===== src/rtl/seven_seg_scan_ctrl.sv =====
// Four-digit multiplexed seven-segment driver: per-slot blanking, hex decode,
// and a pending/active double buffer that only swaps on frame boundaries.
module seven_seg_scan_ctrl #(
  parameter int unsigned DIGIT_TICKS = 50000,
  parameter int unsigned BLANK_TICKS = 500
) (
  input  logic        clk,
  input  logic        rst_n,
  input  logic        upd,
  input  logic [15:0] value,
  input  logic [3:0]  dp_in,
  input  logic [3:0]  digit_en,
  output logic [6:0]  seg,
  output logic        dp_n,
  output logic [3:0]  an,
  output logic        frame_start,
  output logic        pending
);

  localparam int unsigned CNT_W = (DIGIT_TICKS > 1) ? $clog2(DIGIT_TICKS) : 1;
  localparam logic [CNT_W-1:0] CNT_LAST  = CNT_W'(DIGIT_TICKS - 1);
  localparam logic [CNT_W-1:0] CNT_DRIVE = CNT_W'(BLANK_TICKS);

  typedef enum logic [1:0] {
    S_IDLE,
    S_BLANK,
    S_DRIVE
  } state_t;

  state_t           state, state_nx;
  logic [CNT_W-1:0] cnt, cnt_nx;
  logic [1:0]       idx, idx_nx;
  logic [15:0]      act_value, act_value_nx, buf_value;
  logic [3:0]       act_dp, act_dp_nx, buf_dp;
  logic [3:0]       act_en, act_en_nx, buf_en;
  logic             pending_nx;
  logic             frame_end;
  logic             lit;
  logic [3:0]       nib;
  logic [6:0]       seg_nx;
  logic             dp_n_nx;
  logic [3:0]       an_nx;
  logic             frame_start_nx;

  function automatic logic [6:0] hex_to_seg(input logic [3:0] h);
    case (h)
      4'h0: hex_to_seg = 7'h7E;
      4'h1: hex_to_seg = 7'h30;
      4'h2: hex_to_seg = 7'h6D;
      4'h3: hex_to_seg = 7'h79;
      4'h4: hex_to_seg = 7'h33;
      4'h5: hex_to_seg = 7'h5B;
      4'h6: hex_to_seg = 7'h5F;
      4'h7: hex_to_seg = 7'h70;
      4'h8: hex_to_seg = 7'h7F;
      4'h9: hex_to_seg = 7'h7B;
      4'hA: hex_to_seg = 7'h77;
      4'hB: hex_to_seg = 7'h1F;
      4'hC: hex_to_seg = 7'h4E;
      4'hD: hex_to_seg = 7'h3D;
      4'hE: hex_to_seg = 7'h4F;
      default: hex_to_seg = 7'h47;
    endcase
  endfunction

  // Pins are registered from the next-state view so they line up with cnt/idx.
  always_comb begin
    state_nx       = state;
    cnt_nx         = cnt;
    idx_nx         = idx;
    act_value_nx   = act_value;
    act_dp_nx      = act_dp;
    act_en_nx      = act_en;
    pending_nx     = pending;
    frame_end      = 1'b0;
    lit            = 1'b0;
    nib            = '0;
    seg_nx         = 7'h7F;
    dp_n_nx        = 1'b1;
    an_nx          = 4'hF;
    frame_start_nx = 1'b0;

    if (state == S_IDLE) begin
      cnt_nx = '0;
      idx_nx = '0;
    end else if (cnt == CNT_LAST) begin
      cnt_nx    = '0;
      idx_nx    = idx + 2'd1;
      frame_end = (idx == 2'd3);
    end else begin
      cnt_nx = cnt + CNT_W'(1);
    end

    state_nx = (cnt_nx < CNT_DRIVE) ? S_BLANK : S_DRIVE;

    // Buffer contents from before this edge win; a same-edge upd stays pending.
    if (frame_end && pending) begin
      act_value_nx = buf_value;
      act_dp_nx    = buf_dp;
      act_en_nx    = buf_en;
      pending_nx   = 1'b0;
    end
    if (upd) pending_nx = 1'b1;

    nib = 4'(act_value_nx >> {idx_nx, 2'b00});
    lit = (state_nx == S_DRIVE) && act_en_nx[idx_nx];
    if (lit) begin
      an_nx   = ~(4'b0001 << idx_nx);
      seg_nx  = ~hex_to_seg(nib);
      dp_n_nx = ~act_dp_nx[idx_nx];
    end
    frame_start_nx = (idx_nx == 2'd0) && (cnt_nx == '0);
  end

  always_ff @(posedge clk) begin
    if (!rst_n) begin
      state       <= S_IDLE;
      cnt         <= '0;
      idx         <= '0;
      act_value   <= '0;
      act_dp      <= '0;
      act_en      <= '0;
      buf_value   <= '0;
      buf_dp      <= '0;
      buf_en      <= '0;
      pending     <= 1'b0;
      seg         <= 7'h7F;
      dp_n        <= 1'b1;
      an          <= 4'hF;
      frame_start <= 1'b0;
    end else begin
      state       <= state_nx;
      cnt         <= cnt_nx;
      idx         <= idx_nx;
      act_value   <= act_value_nx;
      act_dp      <= act_dp_nx;
      act_en      <= act_en_nx;
      pending     <= pending_nx;
      seg         <= seg_nx;
      dp_n        <= dp_n_nx;
      an          <= an_nx;
      frame_start <= frame_start_nx;
      if (upd) begin
        buf_value <= value;
        buf_dp    <= dp_in;
        buf_en    <= digit_en;
      end
    end
  end

endmodule


===== config.mk =====
export PLATFORM = asap7
export DESIGN_NAME = seven_seg_scan_ctrl
export DESIGN_NICKNAME = d
export VERILOG_FILES = /design/src/rtl/seven_seg_scan_ctrl.sv
export SDC_FILE = /design/constraint.sdc
export NUM_CORES = 1
export LEC_CHECK = 0
export BUFFER_PORTS_ARGS = -buffer_cell BUFx3_ASAP7_75t_R
export CAP_MARGIN = 40
export CORE_ASPECT_RATIO = 1.2
export CORE_MARGIN = 1.2
export CORE_UTILIZATION = 55
export CORNER = WC
export DETAILED_ROUTE_END_ITERATION = 10
export PLACE_DENSITY = 0.76
export RECOVER_POWER = 25
export SYNTH_ARGS = -nofsm -noshare
export SYNTH_HDL_FRONTEND = slang
export SYNTH_SLANG_ARGS = --single-unit

===== constraint.sdc =====
# times in ps, capacitances in fF
create_clock -name clk -period 940 [get_ports clk]
set_input_delay 47 -clock clk [delete_from_list [all_inputs] [get_ports clk]]
set_output_delay 47 -clock clk [all_outputs]
set_load 0.5 [all_outputs]

**Yosys cells after proc, flatten, opt, wreduce, memory -nomap -nowiden**

Memory sizes are Yosys's and may differ from the RTL's.
Index checks and enable logic that the tools add are counted.

- Bitwise operators: 3
- Magnitude comparators: 2
- Add/sub/neg operators: 2
- Reductions and logical operators: 8
- Equal/unequal tests: 3
- Shift-type cells: 2
- Multiplexer cells: 17

Operators by type and width:

| cell | count |
|---|---|
| 16-bit 2-to-1 mux | 3 |
| 16-bit by 1-bit adder with 16-bit output, second input constant | 1 |
| 16-bit equality test, second input constant | 1 |
| 16-bit logical NOT | 1 |
| 16-bit by 9-bit less-than comparator with 1-bit output, second input constant | 1 |
| 16-bit by 4-bit >> shifter with 4-bit output | 1 |
| 4-bit 2-to-1 mux | 2 |
| 7-bit 2-to-1 mux | 1 |
| 7-bit NOT | 1 |
| 1-bit 2-to-1 mux | 6 |
| 2-bit 2-to-1 mux | 3 |
| 1-bit binary-select mux with 2-bit select | 2 |
| 2-bit equality test, second input constant | 2 |
| 2-bit logical NOT | 2 |
| 4-bit NOT | 1 |
| 1-bit by 2-bit << shifter with 4-bit output, first input constant | 1 |
| 1-bit logical AND | 3 |
| 2-bit by 3-bit less-than comparator with 1-bit output, second input constant | 1 |
| 2-bit by 1-bit adder with 2-bit output, second input constant | 1 |
| 2-bit AND reduction | 1 |
| 2-bit nonzero test | 1 |
| 1-bit NOT | 1 |

- Memories kept: 1
- Word-level logic and storage cells: 52
- ROM bits: 112
- Output and inout bits: 14
- Input bits: 27
- Register bits: 82

Memory list:

| memory | words | width | rd ports | clocked after memory_dff | wr ports | line | source |
|---|---|---|---|---|---|---|---|
| (no name shown) | 16 | 7 | 1 | 0 | 0 | 46 | `case (h)` |

**Longest topological paths before layout**

Gate-level depths: netlist of the first run.

- Depth in word-level cells: 10
- Depth in mapped cells: 12
- Depth with buffers taken out: 9

**Worst setup path after synthesis of the first run**

Ideal clock, no wire load.

- Path kind: register to register
- Start: register cnt[2]
- End: register seg[2]
- Required time: 910.0 ps
- Library setup time: 30.0 ps
- Path buffers: 2
- Path slack: 268.9 ps
- Cell stages (with the launch flop): 12
- Period minus slack after synthesis: 671.1 ps
- Arrival: 641.1 ps
- Path through: DFFHQNx1 OR5x1 OR5x1 BUFx2 OR3x1 XNOR2x1 AND2x2 OR4x1 NAND2x1 AO21x1 BUFx3 AO221x1

- Longest elaborated chain between the ends: 9
- Elaborated cells on any way between the ends: 22
- Those cells by class: add/sub (1); order compare (1); eq/ne (2); shift (1); mux (12); bitwise (1); reduce/logical (3); memory (1)

Ends and longest elaborated chain:

| item | line | source |
|---|---|---|
| start, declared | 31 | `logic [CNT_W-1:0] cnt, cnt_nx;` |
| start signal, assigned | 133 | `cnt <= cnt_nx;` |
| parallel branches: the longest is 9 deep, another holds 16-bit by 1-bit adder with 16-bit output | -- |  |
| end signal, assigned | 139 | `seg <= seg_nx;` |
| end, declared | 13 | `output logic [6:0] seg,` |

Several ways; the timed one is not identified. The select of a mux whose other input is x is not followed.
A chain may end at the register's enable or synchronous reset.

**Worst setup path after layout of the first run**

- Start: register cnt[0]
- End: register seg[6]

The elaborated chain is that of the path after synthesis.

==> results.yml, run 1 <==
synth:
  avgSynthCellArea_sq_um: 0.1269
  synth_cell_types: 35
  yosys-top-cells-area: "DFFHQNx1 (39%), OA211x2 (8.5%), BUFx2 (7.6%), NAND2x1 (7.2%), AND3x1 (4.0%)"
  syn-cell-area_sq_um: 60.65
  synth_nets: 505
  synth_cells: 478
  yosysTopAreaCell: "DFFHQNx1"
  ys_seq_area_share_pct: 39.42
  async_flop_share_pct: 0
  yosysWarnings: 1
  synth_top_area_share_pct: 39.42
  synth.most_common_cell: "DFFHQNx1"
  synthTopCellsByCount: "DFFHQNx1 (82), BUFx2 (63), NAND2x1 (50)"
  synthFlopType: "DFFHQNx1"
  synth_seq_cells: 82
routing:
  drc: 0
  antenna_left: 0
  routed_wl_microns: 974
  drtPass1Iterations: 4
  vias: 3953
  viasPerCell: 6.827
  drtIter0Drc: 100
  routedWlPerCell_microns: 1.682
setup_path:
  path_class: "reg2reg"
  start_kind: "flop"
  r2r_cells: 9
  slowest_stage: "DFFHQNx1"
  crit_cells: 9
  crit_end: "seg[6]$_SDFF_PN1_"
  worstReg2RegEnd: "seg[6]$_SDFF_PN1_"
  endpoint_kind: "flop"
  crit_path_cell_trace: "OR4x1 > NOR2x1 > AND5x2 > NAND2x1 > BUFx2 > AO21x1 > OA21x2 > AO21x1 > OR4x1"
  r2r_slack_ps: 173
  required_ps: 1027
  rr_startpoint: "cnt[0]$_SDFF_PN0_"
  path_buf_inv: 1
  crit_path_max_incr_delay_ps: 120
  cp-startpoint: "cnt[0]$_SDFF_PN0_"
  critPathTopFamily: "simple AND/OR/NAND/NOR gates"
  worst-path-max-fanout: 25
  crit_arrival_ps: 853
cells_and_area:
  diodes: 0
  seqCellArea_sq_um: 23.91
  multi_input_area_sq_um: 29.71
  instances_no_fill: 579
  nNetsFinal: 517
  fin_util_pct: 60.94
  drive_gt1_share_pct: 36.36
  syn_to_final_growth_pct: 8.293
  nFillCells: 553
cts:
  root_buffer: "BUFx4"
  htree_levels: 3
  clk_pin_slew_ps: 38
  clock_sinks: 82
  cts_tree: "built"
  clock_latency_ps: 93
  clockBufferDepth: 2
  cts_buffers: 9
die:
  rows: 42
  io_pins: 41
  initial_core_util_pct: 56.28
  dieHeight_microns: 13.90
  die_area_sq_um: 166.6
  die-width_microns: 11.99
  core_area_sq_um: 107.8
global_routing:
  grt_max_degree: 61
  overflow: 0
  grt_pass1_vias: 3682
  gr-usage-all-layers_pct: 7.282
  grt_pass1_wl_microns: 1639
place:
  portBuffers: 40
  dp_hpwl_microns: 700.3
  placedCellCount: 538
  gp_congestion: 0.5802
power:
  finalPower_uw: 157.9
  power_density_mw_per_mm2: 2404
  ir_drop_uv: 921.5
  p_leak_uw: 0.8311
sta:
  worst_pin_slew_ps: 273.9
  finalHoldViolCount: 0
  fmax_mhz: 1304
  fin_crit_sh_pct: 81.55
  slew_viol_final: 0
  min_period_ps: 766.6
  setup_viol: 0
  relSlewSlack_pct: 14.40
  rsz0062_at_grt: "false"
  hold_slack_ps: 22.96
  clock_skew_ps: 6.455
  setup_tns_ps: 0
flow_run:
  max_cap_violations: 0
min_path:
  hold_path.class: "in2reg"
run_status:
  status: "completed"
## registers in the layout, summed over array words and instances, names as in the netlist
name,cells
idx,2
act_en,4
act_value,16
act_dp,4
dp_n,1
buf_en,4
seg,7
an,4
cnt,16
pending,1
buf_value,16
state,2
buf_dp,4
frame_start,1
## power by group
| part | leakage (uW) | internal, uW | switching (uW) |
|---|---|---|---|
| registers | 0.226 | 82.6 | 1.51 |
| clock network | 0.0421 | 35.3 | 27.2 |
| logic | 0.563 | 5.92 | 4.49 |
## through the flow
step                cell area [sq um]  setup WS [ps]
global route                    65.68          148.6
detailed placement              61.79          190.1
global placement                61.79          204.4
finish                          65.68          173.4
floorplan                       60.65          268.9
CTS                             65.81          179.6
## worst register-to-register path, stage delays in order, from the launching register on
cell	delay [ps]
DFFHQNx1	120
OR4x1	93
NOR2x1	32
AND5x2	101
NAND2x1	71
BUFx2	100
AO21x1	62
OA21x2	40
AO21x1	71
OR4x1	72
## kinds of logic after synthesis
group                    share of synthesized area [%]
AND/OR/NAND/NOR                                  27.96
buffers and inverters                            11.59
AO/OA/AOI/OAI                                    19.47
flip-flops                                       39.42
XOR/XNOR                                         1.346
adder cells (fa/ha/maj)                         0.2163
## what timing repair did
action,in CTS,in global routing
setup endpoints to repair,0,0
hold buffers,24,1
setup buffers,0,0
resized for setup,0,0
hold endpoints to repair,24,1
## cells in the final DEF (no fill, tap or decap), drive strengths merged, types with 3 or more instances in the layout
master and n:
DFFHQN 82, BUF 82, NAND2 50, INV 48
OA211 44, AND3 28, AND2 22, OR4 21
OR3 16, AO21 12, OAI21 12, NOR2 11
OA21 10, AND4 9, OR2 9, AOI211 5
NAND3 4, AO221 4, OR5 3, NOR3 3
AOI21 3, AND5 3, XNOR2 3
## how the worst min path moves through the flow
stage	start	to	slack, ps	cells after the start
after floorplan	rst_n	state[1]$_SDFF_PN0_	59	2
after global placement	act_en[0]$_SDFF_PN0_	act_en[0]$_SDFF_PN0_	95	2
after detailed placement	act_en[0]$_SDFF_PN0_	act_en[0]$_SDFF_PN0_	96	2
after CTS	upd	pending$_SDFFE_PN0P_	3	3
after global routing	digit_en[1]	buf_en[1]$_SDFFE_PN0P_	16	3
final	dp_in[2]	buf_dp[2]$_SDFFE_PN0P_	23	3
## routing by layer
layer	GRT usage, %	routed length (microns)	part of all wire (%)	vias to the layer above
M7	0	0	0	-
M6	0	0	0	0
M5	2.333	25	2.6	0
M4	2.529	71	7.3	28
M3	15.02	501	51	175
M2	15.49	375	39	2111
M1	-	-	-	1639
## cell type report
cell class                      instances  share of cell area [%]
Clock buffer                           15                   3.307
Clock inverter                          1                  0.1554
Inverter                               47                   3.130
Multi-Input combinational cell        283                   45.24
Sequential cell                        82                   36.40
Tap cell                               84                   3.729
Timing Repair Buffer                   67                   8.036
Power figures use the tool's default switching activity.
==> inputs of run 2 (changes only) <==
--- a/config.mk
+++ b/config.mk
@@ -9,10 +9,10 @@
 export CAP_MARGIN = 40
 export CORE_ASPECT_RATIO = 1.2
 export CORE_MARGIN = 1.2
-export CORE_UTILIZATION = 55
+export CORE_UTILIZATION = 54
 export CORNER = WC
 export DETAILED_ROUTE_END_ITERATION = 10
-export PLACE_DENSITY = 0.76
+export PLACE_DENSITY = 0.78
 export RECOVER_POWER = 25
 export SYNTH_ARGS = -nofsm -noshare
 export SYNTH_HDL_FRONTEND = slang
==> constraint.sdc (replaced) <==
# times in ps, capacitances in fF
create_clock -name clk -period 660 [get_ports clk]
set_input_delay 33 -clock clk [delete_from_list [all_inputs] [get_ports clk]]
set_output_delay 33 -clock clk [all_outputs]
set_load 0.5 [all_outputs]
==> run 2 against run 1 <==
  * The run now ends with slew limit unresolved
  * Clock-buffer cell count down 1
  * Sequential share of layout area shrank 1.0 points
  * Routed wire length is 4.2% higher
  * Clock skew rose by 1.6 ps
  * Clock power rose by 30%
  * Fmax rose by 19%
  * Sequential cell count unchanged
  * First-iteration DRC count is 20% higher
  * Cell area increased by 2.8%
  * Via count is 3.5% higher
  * Global-route usage is 0.41 points higher
  * Critical path type unchanged
  * Critical endpoint unchanged
  * Largest cell class unchanged
  * Highest routed layer unchanged
==> results.yml, run 2 (synthesis gave the netlist of run 1 again) <==
cells_and_area:
  fin_util_pct: 61.96
  stdcell_area_sq_um: 67.53
  nFillCells: 574
  nNetsFinal: 545
  seqCellArea_sq_um: 23.91
  drive_gt1_share_pct: 39.92
  syn_to_final_growth_pct: 11.35
  final_cell_mix: "DFFHQNx1 (82), BUFx2 (62), NAND2x1 (50)"
  multi_input_area_sq_um: 29.74
  diodes: 0
  biggestRegsByFlops: "act_value (16), buf_value (16), cnt (16)"
  final_common_cell: "DFFHQNx1"
cts:
  htree_levels: 3
  clockBufferDepth: 2
  cts_buffers: 9
  cts_tree: "built"
  clock_latency_ps: 95
  clk_pin_slew_ps: 37
  clock_sinks: 82
  root_buffer: "BUFx4"
sta:
  fmax_mhz: 1559
  fin_crit_sh_pct: 97.21
  relSlewSlack_pct: -24.46
  worst_pin_slew_ps: 398.3
  rsz0062_at_grt: "false"
  min_period_ps: 641.6
  worst_slack_ps: 18.40
  setup_viol: 0
  slew_viol_final: 35
  clock_skew_ps: 8.028
  finalHoldViolCount: 0
setup_path:
  crit_arrival_ps: 729
  path_class: "reg2reg"
  required_ps: 747
  endpoint_kind: "flop"
  start_kind: "flop"
  worst-path-max-fanout: 6
die:
  io_pins: 41
  rows: 42
  die_area_sq_um: 169.1
  die-width_microns: 12.07
  initial_core_util_pct: 55.64
  dieHeight_microns: 14.01
  core_area_sq_um: 109.0
routing:
  drtPass1Iterations: 4
  antenna_left: 0
  routed_wl_microns: 1015
  routedWlPerCell_microns: 1.678
  route.layer.m2.wl_microns: 378
  wl_m3_microns: 516
  vias: 4091
  m4_length_microns: 95
  drc: 0
  drtIter0Drc: 120
  viasPerCell: 6.762
global_routing:
  grt_pass1_vias: 3951
  m4_usage_pct: 3.063
  grt_use_m3_pct: 15.85
  grt_pass1_wl_microns: 1739
  gr-usage-all-layers_pct: 7.688
  grt_max_degree: 61
  m2_usage_pct: 16.24
  overflow: 0
  grt_busiest_layer: "M2"
min_path:
  hold_path.class: "in2reg"
place:
  placed_cell_area_sq_um: 63.77
  portBuffers: 40
  dp_hpwl_microns: 747.9
  dpl_worst_slack_ps: 8.279
  gp_congestion: 0.5711
power:
  p_leak_uw: 0.8782
  finalPower_uw: 217.2
  power_density_mw_per_mm2: 3216
  ir_drop_uv: 1574
flow_run:
  max_cap_violations: 0
run_status:
  status: "finished with violations"
  violations: "slew limit"
[run 2: changes by cell type in the layout (fill, tap and decap cells not counted), sizes merged]
cell | before | now
INV | 48 | 47
BUF | 82 | 109
[run 2: final timing paths]
| check | slack (ps) | endpoint | depth (start not counted) | startpoint |
|---|---|---|---|---|
| worst max-delay path | 18 | seg[6]$_SDFF_PN1_ | 9 | cnt[0]$_SDFF_PN0_ |
| worst min-delay path | 9 | buf_value[2]$_SDFFE_PN0P_ | 3 | value[2] |
| worst max register to register | 18 | seg[6]$_SDFF_PN1_ | 9 | cnt[0]$_SDFF_PN0_ |
| worst min register to register | 97 | act_en[0]$_SDFF_PN0_ | 2 | act_en[0]$_SDFF_PN0_ |
[run 2: per-stage QoR]
| stage | hold WS, ps | instances | TNS (ps) |
|---|---|---|---|
| after floorplan | 45.42 | 478 | -18.11 |
| after global placement | 86.52 | 565 | 0 |
| after detailed placement | 86.76 | 565 | 0 |
| after CTS | 7.155 | 604 | 0 |
| after global routing | 1.538 | 605 | 0 |
| final | 9.010 | 605 | 0 |
[run 2: cell type report]
type / count / area share, %
clock buffers: 14 / 2.893
inverters: 47 / 3.044
multi-input cells: 283 / 44.04
flip-flops and latches: 82 / 35.41
well taps: 84 / 3.627
repair buffers: 95 / 10.99
[run 2: where the power goes]
part	internal [uW]	switching, uW
Clock	44.2	37.0
Sequential	118	1.94
Combinational	8.68	6.69
[run 2: critical path, cell delays in order, from the launching register on]
cell,delay (ps)
DFFHQNx1,92
OR4x1,83
OR2x2,47
OR5x1,97
OR3x1,68
AND3x1,34
OR4x1,71
OA211x2,55
OA21x2,28
OR4x1,58
[run 2: layer usage]
layer / up-vias / share of wire (%)
M1: 1693 / -
M2: 2177 / 37
M3: 196 / 51
M4: 25 / 9.4
M5: 0 / 2.4
M6: 0 / 0
M7: - / 0
[run 2: repair_timing]
item	4_1_cts	5_1_grt
hold buffers	25	0
setup buffers	0	1
resized for setup	0	3
hold endpoints to repair	25	0
setup endpoints to repair	0	9
==> inputs of run 3 (changes only) <==
--- a/config.mk
+++ b/config.mk
@@ -9,10 +9,9 @@
 export CAP_MARGIN = 40
 export CORE_ASPECT_RATIO = 1.2
 export CORE_MARGIN = 1.2
-export CORE_UTILIZATION = 54
+export CORE_UTILIZATION = 31
 export CORNER = WC
 export DETAILED_ROUTE_END_ITERATION = 10
-export PLACE_DENSITY = 0.78
 export RECOVER_POWER = 25
 export SYNTH_ARGS = -nofsm -noshare
 export SYNTH_HDL_FRONTEND = slang
==> constraint.sdc (replaced) <==
# times in ps, capacitances in fF
create_clock -name clk -period 710 [get_ports clk]
set_input_delay 35.5 -clock clk [delete_from_list [all_inputs] [get_ports clk]]
set_output_delay 35.5 -clock clk [all_outputs]
set_load 0.5 [all_outputs]
==> run 3 against run 2 <==
  * The run still ends with slew limit unresolved
  * Routed wire length increased by 6.8%
  * Combinational power decreased by 6%
  * Fmax decreased by 6.5%
  * Utilization decreased by 27 points
  * Cell area increased by 0.30%
  * Clock skew decreased by 0.96 ps
  * Die area increased by 59%
  * Clock-buffer cell count decreased by 1
  * Critical path type unchanged
  * Highest routed layer unchanged
==> results.yml, run 3 (synthesis gave the netlist of run 1 again) <==
cells_and_area:
  diodes: 0
  final_cell_mix: "DFFHQNx1 (82), NAND2x1 (50), BUFx2 (50)"
  stdcell_area_sq_um: 67.74
  nNetsFinal: 532
  biggestRegsByFlops: "act_value (16), buf_value (16), cnt (16)"
  final_common_cell: "DFFHQNx1"
  drive_gt1_share_pct: 38.24
  syn_to_final_growth_pct: 11.68
  nFillCells: 866
power:
  comb_power_share_pct: 7.3
  p_sw_uw: 46.46
  ir_drop_uv: 949.6
  clockPowerShare_pct: 38.7
  p_leak_uw: 0.8561
  seqPwrFrac_pct: 54.1
  power_density_mw_per_mm2: 3040
  swShare_pct: 22.56
  p_int_uw: 158.6
min_path:
  hold_path.class: "in2reg"
global_routing:
  overflow: 0
  grt_pass1_vias: 3683
  gr-usage-all-layers_pct: 4.974
  grt_pass1_wl_microns: 1744
  grt_max_degree: 61
routing:
  drtPass1Iterations: 3
  routed_wl_microns: 1084
  route.layer.m2.wl_microns: 476
  routedWlPerCell_microns: 1.743
  drtIter0Drc: 147
  antenna_left: 0
  vias: 4033
  viasPerCell: 6.484
  m4_length_microns: 70
  drc: 0
  wl_m3_microns: 501
die:
  die-width_microns: 15.17
  dieHeight_microns: 17.72
  initial_core_util_pct: 31.61
  rows: 56
  io_pins: 41
  core_area_sq_um: 191.9
  die_area_sq_um: 268.8
cts:
  htree_levels: 3
  clockBufferDepth: 2
  clock_latency_ps: 94
  cts_buffers: 9
  cts_tree: "built"
  clock_sinks: 82
  root_buffer: "BUFx4"
  clk_pin_slew_ps: 40
  cts_setup_buffers: 0
sta:
  rsz0062_at_grt: "false"
  min_period_ps: 686.3
  slew_viol_final: 36
  relSlewSlack_pct: -29.30
  worst_pin_slew_ps: 413.7
  setup_viol: 0
  fmax_mhz: 1457
  finalHoldViolCount: 0
  clock_skew_ps: 7.067
  fin_crit_sh_pct: 96.66
  setup_tns_ps: 0
place:
  gp_congestion: 0.5555
  dp_hpwl_microns: 799.2
  placed_cell_area_sq_um: 63.70
  portBuffers: 40
setup_path:
  endpoint_kind: "flop"
  crit_path_max_incr_delay_ps: 102
  r2r_slack_ps: 24
  critPathTopFamily: "simple AND/OR/NAND/NOR gates"
  worst-path-max-fanout: 12
  crit_path_cell_trace: "OR5x1 > OR5x1 > BUFx2 > OA21x2 > AO221x1 > OR4x1 > NAND2x1 > AO21x1 > AO221x1"
  start_kind: "flop"
  crit_arrival_ps: 759
  slowest_stage: "OR5x1"
  path_buf_inv: 1
  path_class: "reg2reg"
  required_ps: 782
flow_run:
  max_cap_violations: 0
run_status:
  status: "finished with violations"
  violations: "slew limit"
[run 3: changes by cell type in the layout (fill, tap and decap cells not counted), sizes merged]
cell and delta:
BUF -14, INV +2, CKINVDC +1
[run 3: final timing paths]
kind                                                   end            startpoint  cells past startpoint
worst max-delay path                     seg[2]$_SDFF_PN1_     cnt[4]$_SDFF_PN0_                      9
worst max register to register           seg[2]$_SDFF_PN1_     cnt[4]$_SDFF_PN0_                      9
worst min-delay path            buf_value[15]$_SDFFE_PN0P_             value[15]                      3
worst min register to register        act_dp[0]$_SDFF_PN0_  act_dp[0]$_SDFF_PN0_                      2
[run 3: per-stage QoR]
step / worst slack (ps) / hold slack (ps) / util, % / power [uW] / instances
floorplan: 38.90 / 47.92 / - / 127.3 / 478
global placement: 27.34 / 89.03 / 33.20 / 128.7 / 581
detailed placement: 30.69 / 89.36 / 33.20 / 128.9 / 581
CTS: 25.36 / 5.044 / 35.36 / 207.0 / 622
global route: 5.530 / 0.4402 / 35.30 / 211.9 / 622
finish: 23.70 / 8.676 / 35.30 / 205.9 / 622
[run 3: power by group through the flow]
| stage | clock network [uW] | registers, uW | logic [uW] |
|---|---|---|---|
| 6_report | 79.6 | 111 | 15.0 |
| 5_1_grt | 84.7 | 111 | 15.8 |
| 4_1_cts | 80.8 | 111 | 14.9 |
| 3_5_place_dp | 0 | 116 | 13.0 |
| 3_3_place_gp | 0 | 116 | 12.9 |
| 2_1_floorplan | 0 | 116 | 11.8 |
[run 3: what timing repair did]
item	CTS	global route
hold buffers	25	0
resized for setup	0	0
hold endpoints to repair	25	0
[run 3: cell type report]
type	count	area, sq um	area share (%)
Multi-Input combinational cell	283	29.71	43.87
Sequential cell	82	23.91	35.30
Timing Repair Buffer	82	6.459	9.535
Tap cell	112	3.266	4.821
Inverter	47	2.056	3.035
Clock buffer	13	1.837	2.712
Clock inverter	3	0.4957	0.7318
[run 3: layer usage]
| layer | vias to the layer above | GRT usage (%) | part of all wire (%) |
|---|---|---|---|
| M1 | 1669 | - | - |
| M2 | 2176 | 11.83 | 44 |
| M3 | 164 | 8.969 | 46 |
| M4 | 24 | 1.461 | 6.5 |
| M5 | 0 | 2.208 | 3.3 |
| M6 | 0 | 0 | 0 |
| M7 | - | 0 | 0 |
[run 3: worst min-delay path, delay by kind of cell]
kind,cells,cell delay [ps]
AOI/OAI and AO/OA,1,46
buffers and inverters,2,47
